$ cat src/rtl/mem_port_arbiter.sv
// mem_port_arbiter
//   Shares one single-port RAM between the pipeline MEM stage (port 0) and the
//   loader/dump engine (port 1). Port 0 has fixed priority. A port that is
//   granted with its lock input high becomes the burst owner and keeps the RAM
//   for up to MAX_BURST consecutive grants. After that it must re-arbitrate for
//   one cycle. Grants are combinational. Read data is registered, so it arrives
//   one cycle after the granted read.
//
//   Optional feature: define ARB_STARVE_GUARD_EN to add a starvation guard.
//   When port 1 has been denied MAX_WAIT consecutive cycles, it is forced
//   through, even over a locked port-0 burst.
//
// Ports
//   clk, clear                      clock, async active-low reset
//   p0_req/wr/lock, p0_addr/wdata   pipeline request
//   p1_req/wr/lock, p1_addr/wdata   loader request
//   p0_gnt, p1_gnt, p0_stall        combinational grant / pipeline stall
//   rdata, p0_rvalid, p1_rvalid     registered read return
//   mem_wr, mem_rd, mem_addr,
//   mem_wdata, mem_rdata            RAM interface (mem_rdata is combinational)
module mem_port_arbiter #(
    parameter int DATA_W    = 32,
    parameter int ADDR_W    = 24,
    parameter int MAX_WAIT  = 4,
    parameter int MAX_BURST = 8
) (
    input  logic              clk,
    input  logic              clear,
    input  logic              p0_req,
    input  logic              p0_wr,
    input  logic              p0_lock,
    input  logic [ADDR_W-1:0] p0_addr,
    input  logic [DATA_W-1:0] p0_wdata,
    input  logic              p1_req,
    input  logic              p1_wr,
    input  logic              p1_lock,
    input  logic [ADDR_W-1:0] p1_addr,
    input  logic [DATA_W-1:0] p1_wdata,
    output logic              p0_gnt,
    output logic              p1_gnt,
    output logic              p0_stall,
    output logic [DATA_W-1:0] rdata,
    output logic              p0_rvalid,
    output logic              p1_rvalid,
    output logic              mem_wr,
    output logic              mem_rd,
    output logic [ADDR_W-1:0] mem_addr,
    output logic [DATA_W-1:0] mem_wdata,
    input  logic [DATA_W-1:0] mem_rdata
);

    // The 4-bit counters only cover limits in the range 1..15.
    if (MAX_WAIT < 1 || MAX_WAIT > 15 || MAX_BURST < 1 || MAX_BURST > 15) begin : g_param_check
        $error("mem_port_arbiter: MAX_WAIT and MAX_BURST must be in 1..15");
    end

    localparam logic [3:0] MAX_BURST_C = 4'(MAX_BURST);

    typedef enum logic [1:0] {IDLE, OWN0, OWN1} state_t;

    state_t     state;
    logic [3:0] burst_cnt;
    logic       force1;
    logic       keep0, keep1;
    logic       g0, g1;
    logic       gnt_locked;
    logic [3:0] cnt_next;

`ifdef ARB_STARVE_GUARD_EN
    localparam logic [3:0] MAX_WAIT_C = 4'(MAX_WAIT);
    logic [3:0] wait_cnt;

    // Counts consecutive cycles in which port 1 asks but is refused.
    always_ff @(posedge clk or negedge clear) begin
        if (!clear)
            wait_cnt <= '0;
        else if (p1_req && !g1)
            wait_cnt <= wait_cnt + 4'd1;
        else
            wait_cnt <= '0;
    end

    assign force1 = p1_req && (wait_cnt == MAX_WAIT_C);
`else
    assign force1 = 1'b0;
`endif

    // Priority: starvation override > locked owner > fixed p0-over-p1.
    // Reset gates everything so the RAM sees no access while clear is low.
    always_comb begin
        keep0 = (state == OWN0) && p0_req && p0_lock && (burst_cnt < MAX_BURST_C);
        keep1 = (state == OWN1) && p1_req && p1_lock && (burst_cnt < MAX_BURST_C);
        g0 = 1'b0;
        g1 = 1'b0;
        if (clear) begin
            if (force1)      g1 = 1'b1;
            else if (keep0)  g0 = 1'b1;
            else if (keep1)  g1 = 1'b1;
            else if (p0_req) g0 = 1'b1;
            else if (p1_req) g1 = 1'b1;
        end
    end

    assign p0_gnt   = g0;
    assign p1_gnt   = g1;
    assign p0_stall = clear && p0_req && !g0;

    always_comb begin
        mem_wr    = (g0 && p0_wr) || (g1 && p1_wr);
        mem_rd    = (g0 && !p0_wr) || (g1 && !p1_wr);
        mem_addr  = g0 ? p0_addr  : (g1 ? p1_addr  : '0);
        mem_wdata = g0 ? p0_wdata : (g1 ? p1_wdata : '0);
    end

    // A locked grant that continues the current owner extends the burst.
    // Any other locked grant starts a new burst at 1.
    assign gnt_locked = (g0 && p0_lock) || (g1 && p1_lock);
    assign cnt_next   = ((g0 && state == OWN0) || (g1 && state == OWN1)) ?
                        burst_cnt + 4'd1 : 4'd1;

    always_ff @(posedge clk or negedge clear) begin
        if (!clear) begin
            state     <= IDLE;
            burst_cnt <= '0;
            rdata     <= '0;
            p0_rvalid <= 1'b0;
            p1_rvalid <= 1'b0;
        end else begin
            p0_rvalid <= g0 && !p0_wr;
            p1_rvalid <= g1 && !p1_wr;
            if (mem_rd)
                rdata <= mem_rdata;
            // A full burst drops ownership, so the next cycle re-arbitrates as IDLE.
            if (gnt_locked && cnt_next != MAX_BURST_C) begin
                state     <= g0 ? OWN0 : OWN1;
                burst_cnt <= cnt_next;
            end else begin
                state     <= IDLE;
                burst_cnt <= '0;
            end
        end
    end

endmodule

$ cat config.mk
export PLATFORM = asap7
export DESIGN_NAME = mem_port_arbiter
export DESIGN_NICKNAME = d
export VERILOG_FILES = /design/src/rtl/mem_port_arbiter.sv
export SDC_FILE = /design/constraint.sdc
export NUM_CORES = 1
export LEC_CHECK = 0
export BUFFER_PORTS_ARGS = -buffer_cell BUFx2_ASAP7_75t_R
export CORE_MARGIN = 3
export CORE_UTILIZATION = 35
export CORNER = WC
export CTS_BUF_LIST = BUFx8_ASAP7_75t_R
export CTS_CLUSTER_DIAMETER = 30
export DETAILED_ROUTE_END_ITERATION = 12
export PLACE_DENSITY = 0.75
export SYNTH_ARGS = -nofsm -noshare
export SYNTH_HDL_FRONTEND = slang
export SYNTH_SLANG_ARGS = --single-unit
$ cat constraint.sdc
# times in ps, capacitances in fF
create_clock -name clk -period 490 [get_ports clk]
set_input_delay 98 -clock clk [delete_from_list [all_inputs] [get_ports clk]]
set_output_delay 98 -clock clk [all_outputs]
set_load 5 [all_outputs]
==> impl_metrics.tcl, run 1 <==
set metrics [dict create \
    outcome "finished with violations" \
    failed_checks "setup timing" \
    wl_per_cell_um 3.21 \
    final_cell_mix "BUFx2, BUFx6f, AO22x2" \
    grt_max_degree 76 \
    setup_viol 59 \
    synthesis.instances 261 \
    worstPathRequired_ps 392 \
    drt_wl_total_um 2010 \
    ys_seq_area_share_pct 41.8 \
    drt_iter0_markers 126 \
    synthDistinctLibCells 25 \
    use_m3_pct 12.4 \
    cp-end-kind "output port" \
    grt_overflow 0 \
    clock_skew_ps 2.81 \
    portBuffers 246 \
    period_share_pct 107 \
    arrival_ps 428 \
    cts_hold_buf 0 \
    p_int_w 0.000167 \
    comb_power_share_pct 50.9 \
    p_leak_nw 904 \
    worstMarginPinSlew_ps 169 \
    diodes 0 \
    drive_gt1_share_pct 68.8 \
    start_kind "flip-flop" \
    via_per_inst 6.52 \
    clkPwrFrac_pct 20.3 \
    dieArea_um2 262 \
    yosys_warnings 1 \
    crit_fanout 8 \
    fmax_mhz 1900 \
    grt.busiest_layer "M4" \
    drc 0 \
    syn_to_final_growth_pct 79.2 \
    hold_viol 0 \
    gp_congestion 0.633 \
    core_region_area_um2 98.7 \
    place_hpwl_um 1610 \
    std_cell_rows 36 \
    start_util_pct 36.8 \
    clk_pin_slew_ps 23 \
    pwr-share-seq_pct 28.9 \
    drv_cap 0 \
    vdd_drop_max_uv 2550 \
    cts_tree "built" \
    grt_pass1_wl_um 2700 \
    cts_htree_levels 2 \
    firstDrtPassIters 4 \
    fin_nets 703 \
    ant_nets 0 \
    avgSynthCellArea_um2 0.139 \
    rsz0062_at_grt "true" \
    root_buffer "BUFx8" \
    cts_buffers 5 \
    grt_usage_pct 8.66 \
    tns_ps -1850 \
    finalCoreUtilization_pct 65.9 \
    crit_type "reg -> out" \
    slew-limit-headroom_pct 47.1 \
    gr-usage-m4_pct 14.2 \
    min_path_type "in -> async" \
    pin_count 247 \
    final_common_cell "BUFx2" \
    grt_util_m2_pct 13.3 \
    power_switching_w 0.000103 \
    num_vias 4070 \
    dpl_cell_area_um2 57.0 \
    die-height_um 16.2 \
    dieWidth_um 16.2 \
    setup_ws_ps -35.6 \
    clock_sink_count 40 \
    max-clock-path-buffers 2 \
    syn_area_um2 36.3 \
    clk_latency_ps 67 \
    slew_viol_final 0 \
    p_sw_share_pct 38.0 \
    finish.instance_area_um2 65.0 \
    min_period_ps 526 \
    ys_seq_elements 40 \
    grt_pass1_vias 3788 \
    powerDensity_mw_per_mm2 4160 \
]
what timing repair did:
action,CTS,global route
cloned,7,0
setup endpoints to repair,59,60
pin swaps,47,12
gates resized for setup,202,55
setup buffers,4,0
critical path, cell delays in order (launching register included):
cell	delay, ps
DFFASRHQNx1	96
AND2x2	43
AO31x2	39
NAND3x2	33
INVx4	31
BUFx6f	39
AO22x2	42
BUFx6f	31
flip-flops by register name (all words and copies together) (netlist names):
signal,cells
burst_cnt,4
p0_rvalid,1
p1_rvalid,1
rdata,32
state,2
area by class of cell:
type	instances	area [um^2]
Clock inverter	3	0.219
Sequential cell	40	15.2
Tap cell	72	2.10
Fill cell	472	33.7
Multi-Input combinational cell	153	18.0
Tie cell	40	1.75
Inverter	44	1.98
Timing Repair Buffer	267	25.0
Clock buffer	5	0.875
cell families after synthesis:
group | count (synthesis) | share of synthesized area [%]
buffers and inverters | 67 | 11.3
AND/OR/NAND/NOR | 51 | 13.1
XOR/XNOR | 1 | 0.442
flip-flops | 40 | 41.8
other | 1 | 0.121
AO/OA/AOI/OAI | 101 | 33.2
per-layer routing:
layer,wire length [um],vias up
M1,-,1463
M2,541,2097
M3,684,423
M4,616,85
M5,163,2
M6,0,0
M7,0,-
through the flow:
stage | hold WS [ps] | setup WS [ps] | total power (W) | cells
2_1_floorplan | 69.8 | 0.706 | 0.000154 | 300
3_3_place_gp | 94.1 | 2.68 | 0.000198 | 605
3_5_place_dp | 93.7 | 1.36 | 0.000199 | 605
4_1_cts | 20.8 | -29.7 | 0.000268 | 624
5_1_grt | 19.3 | -47.0 | 0.000281 | 624
6_report | 21.9 | -35.6 | 0.000270 | 624
cells in the mapped netlist (all sizes together):
master	number	area share, %
INV	44	5.3
OR4	2	0.56
AO33	1	0.40
AND3	30	7.2
TIEHI	1	0.12
OA211	1	0.32
OR2	1	0.24
AND4	5	1.4
OR3	2	0.48
NAND3	1	0.44
OA21	6	1.7
AO31	1	0.64
XOR2	1	0.44
AO21	33	8.9
OAI21	2	0.64
BUF	23	6.0
AND2	6	1.4
AO22	57	21
DFFASRHQN	40	42
NAND2	4	1.3
power by group through the flow:
stage	sequential [W]	clock, W	combinational, W
5_1_grt	0.0000786	0.0000590	0.000143
6_report	0.0000780	0.0000548	0.000138
2_1_floorplan	0.0000791	0	0.0000751
3_5_place_dp	0.0000795	0	0.000119
3_3_place_gp	0.0000793	0	0.000119
4_1_cts	0.0000781	0.0000561	0.000134
path summary, 6_finish.rpt:
kind                                   startpoint                    end  slack [ps]  depth (start not counted)
setup reg to reg               state[1]$_DFF_PN0_  rdata[31]$_DFFE_PN0P_          31                          6
setup / recovery           burst_cnt[3]$_DFF_PN0_           mem_wdata[6]         -36                          7
max in group asynchronous                   clear   rdata[8]$_DFFE_PN0P_         348                          2
hold / removal                              clear     state[1]$_DFF_PN0_          22                          1
min in group clk                     mem_rdata[9]   rdata[9]$_DFFE_PN0P_          64                          2
hold reg to reg             rdata[11]$_DFFE_PN0P_  rdata[11]$_DFFE_PN0P_         103                          2
No activity file was read; power rests on OpenSTA's default activity.
==> run 2: changes to the inputs <==
--- a/config.mk
+++ b/config.mk
@@ -12,7 +12,9 @@
 export CTS_BUF_LIST = BUFx8_ASAP7_75t_R
 export CTS_CLUSTER_DIAMETER = 30
 export DETAILED_ROUTE_END_ITERATION = 12
-export PLACE_DENSITY = 0.75
+export HOLD_SLACK_MARGIN = 3.0
+export PLACE_DENSITY = 0.8
+export RECOVER_POWER = 25
 export SYNTH_ARGS = -nofsm -noshare
 export SYNTH_HDL_FRONTEND = slang
 export SYNTH_SLANG_ARGS = --single-unit
==> run 2 against run 1 <==
  * The run still ends with setup timing unresolved
  * Sequential share of layout area grew 0.50 points
  * Register-to-register slack lost 12 ps
  * Via count grew 1.0%
  * Sequential power is essentially flat
  * Sequential cell count is the same
  * Die area is the same
  * Worst hold slack gained 42 ps
  * First-iteration DRC count grew 13%
  * Critical endpoint is now mem_wdata[12]
  * Largest power group unchanged
==> impl_metrics.tcl, run 2 (synthesis gave the netlist of run 1 again) <==
set metrics [dict create \
    pin_count 247 \
    vdd_drop_max_uv 2400 \
    root_buffer "BUFx8" \
    crit_type "reg -> out" \
    placedCellCount 611 \
    cts_hold_buf 0 \
    grt_pass1_wl_um 2760 \
    via_per_inst 6.53 \
    std_cell_rows 36 \
    largest_reg_flops 32 \
    regMostFlops "rdata" \
    place_ws_ps -6.68 \
    worstMarginPinSlew_ps 149 \
    clock_skew_ps 3.34 \
    slew_viol_final 0 \
    grt_pass1_vias 4045 \
    reg_top3 "rdata: 32 flops, burst_cnt: 4 flops, state: 2 flops" \
    r2r_setup_slack_ps 19 \
    period_share_pct 107 \
    wl_m4_um 587 \
    crit-reg2reg-launch "state[1]$_DFF_PN0_" \
    r2r_cells 8 \
    failed_checks "setup timing" \
    cts_htree_levels 2 \
    die-height_um 16.2 \
    place_hpwl_um 1700 \
    stdcell_count 630 \
    min_path_type "in -> reg" \
    dpl_cell_area_um2 57.4 \
    core_region_area_um2 98.7 \
    tns_ps -1796 \
    gp_congestion 0.684 \
    drive_gt1_share_pct 65.2 \
    clock_sink_count 40 \
    num_vias 4112 \
    finish.instance_area_um2 63.7 \
    slew-limit-headroom_pct 53.5 \
    firstDrtPassIters 6 \
    diodes 0 \
    finalCoreUtilization_pct 64.5 \
    final_common_cell "BUFx2" \
    drt_iter0_markers 143 \
    rsz0062_at_grt "true" \
    portBuffers 246 \
    setup_ws_ps -35.4 \
    drc 0 \
    dieArea_um2 262 \
    grt_usage_pct 8.80 \
    cts_buffers 5 \
    final_cell_mix "BUFx2, BUFx6f, INVx1" \
    max-clock-path-buffers 2 \
    syn_to_final_growth_pct 75.4 \
    fin_nets 709 \
    drt_wl_total_um 2020 \
    wl_per_cell_um 3.20 \
    outcome "finished with violations" \
    drv_cap 0 \
    grt_max_degree 61 \
    hold_viol 0 \
    cp-end-kind "output port" \
    r2r_end "rdata[21]$_DFFE_PN0P_" \
    powerDensity_mw_per_mm2 4260 \
    arrival_ps 427 \
    clk_latency_ps 67 \
    min_period_ps 525 \
    clk_pin_slew_ps 24 \
    hold_end "rdata[24]$_DFFE_PN0P_" \
    setup.worst_path.start "burst_cnt[3]$_DFF_PN0_" \
    fmax_mhz 1900 \
    cts_tree "built" \
    start_util_pct 36.8 \
    min_path_cells 2 \
    p_leak_nw 828 \
    setup_viol 59 \
    worstPathRequired_ps 392 \
    dr_wl_m3_um 769 \
    hp-start "mem_rdata[24]" \
    crit_fanout 15 \
    start_kind "flip-flop" \
    ant_nets 0 \
    wl_m2_um 511 \
    grt_overflow 0 \
    dieWidth_um 16.2 \
]
[run 2: changes by cell type in the layout (fill, tap and decap cells not counted), moves of 3 or more]
cell    previous run  this run
BUFx3              3        29
BUFx6f            68        42
AO22x1             0        23
AO22x2            57        34
BUFx4f             0         4
BUFx2            193       196
[run 2: how the worst max path moves through the flow]
stage / slack (ps) / endpoint / cells past startpoint
5_1_grt: -47 / mem_wdata[6] / 7
6_report: -35 / mem_wdata[12] / 7
2_1_floorplan: 0.7 / mem_wdata[23] / 8
4_1_cts: -33 / mem_wdata[12] / 7
3_3_place_gp: -0.2 / mem_wdata[0] / 8
3_5_place_dp: -7 / mem_addr[21] / 8
[run 2: what timing repair did]
| action | 4_1_cts | 5_1_grt |
|---|---|---|
| setup buffers | 5 | 2 |
| resized for setup | 155 | 33 |
| pin swaps | 28 | 4 |
| cloned | 4 | 0 |
| endpoints found under the setup margin | 60 | 60 |
[run 2: cell type report]
class	instances	area (um^2)
clock buffer	6	1.05
clock inverter	2	0.175
fill	460	35.0
inverter	44	2.00
multi-input combinational	153	17.6
sequential	40	15.2
tap	72	2.10
tie	40	1.75
timing repair buffer	273	23.8
[run 2: routing by layer]
layer / vias up / GRT usage (%) / part of all wire (%)
M1: 1475 / - / -
M2: 2096 / 12.9 / 25
M3: 439 / 14.6 / 38
M4: 94 / 13.3 / 29
M5: 8 / 3.70 / 6.9
M6: 0 / 0 / 0.30
M7: - / 0 / 0
[run 2: per-stage QoR]
step	power (W)	hold slack, ps
final	0.000271	64.2
after global routing	0.000281	62.1
after CTS	0.000270	63.1
after detailed placement	0.000200	102
after global placement	0.000199	102
after floorplan	0.000154	69.8
[run 2: critical path: stages (launching register included)]
cell,delay (ps)
DFFASRHQNx1,99
AND2x2,44
AO31x2,37
NAND3x2,31
INVx4,29
BUFx12f,36
AO22x1,42
BUFx3,38
[run 2: report_power, final]
group	leakage, nW	internal, W	switching [W]	total, W
Combinational	715	0.0000595	0.0000728	0.000133
Clock	22.6	0.0000342	0.0000259	0.0000601
Sequential	90.4	0.0000746	0.00000335	0.0000781
Total	828	0.000168	0.000102	0.000271
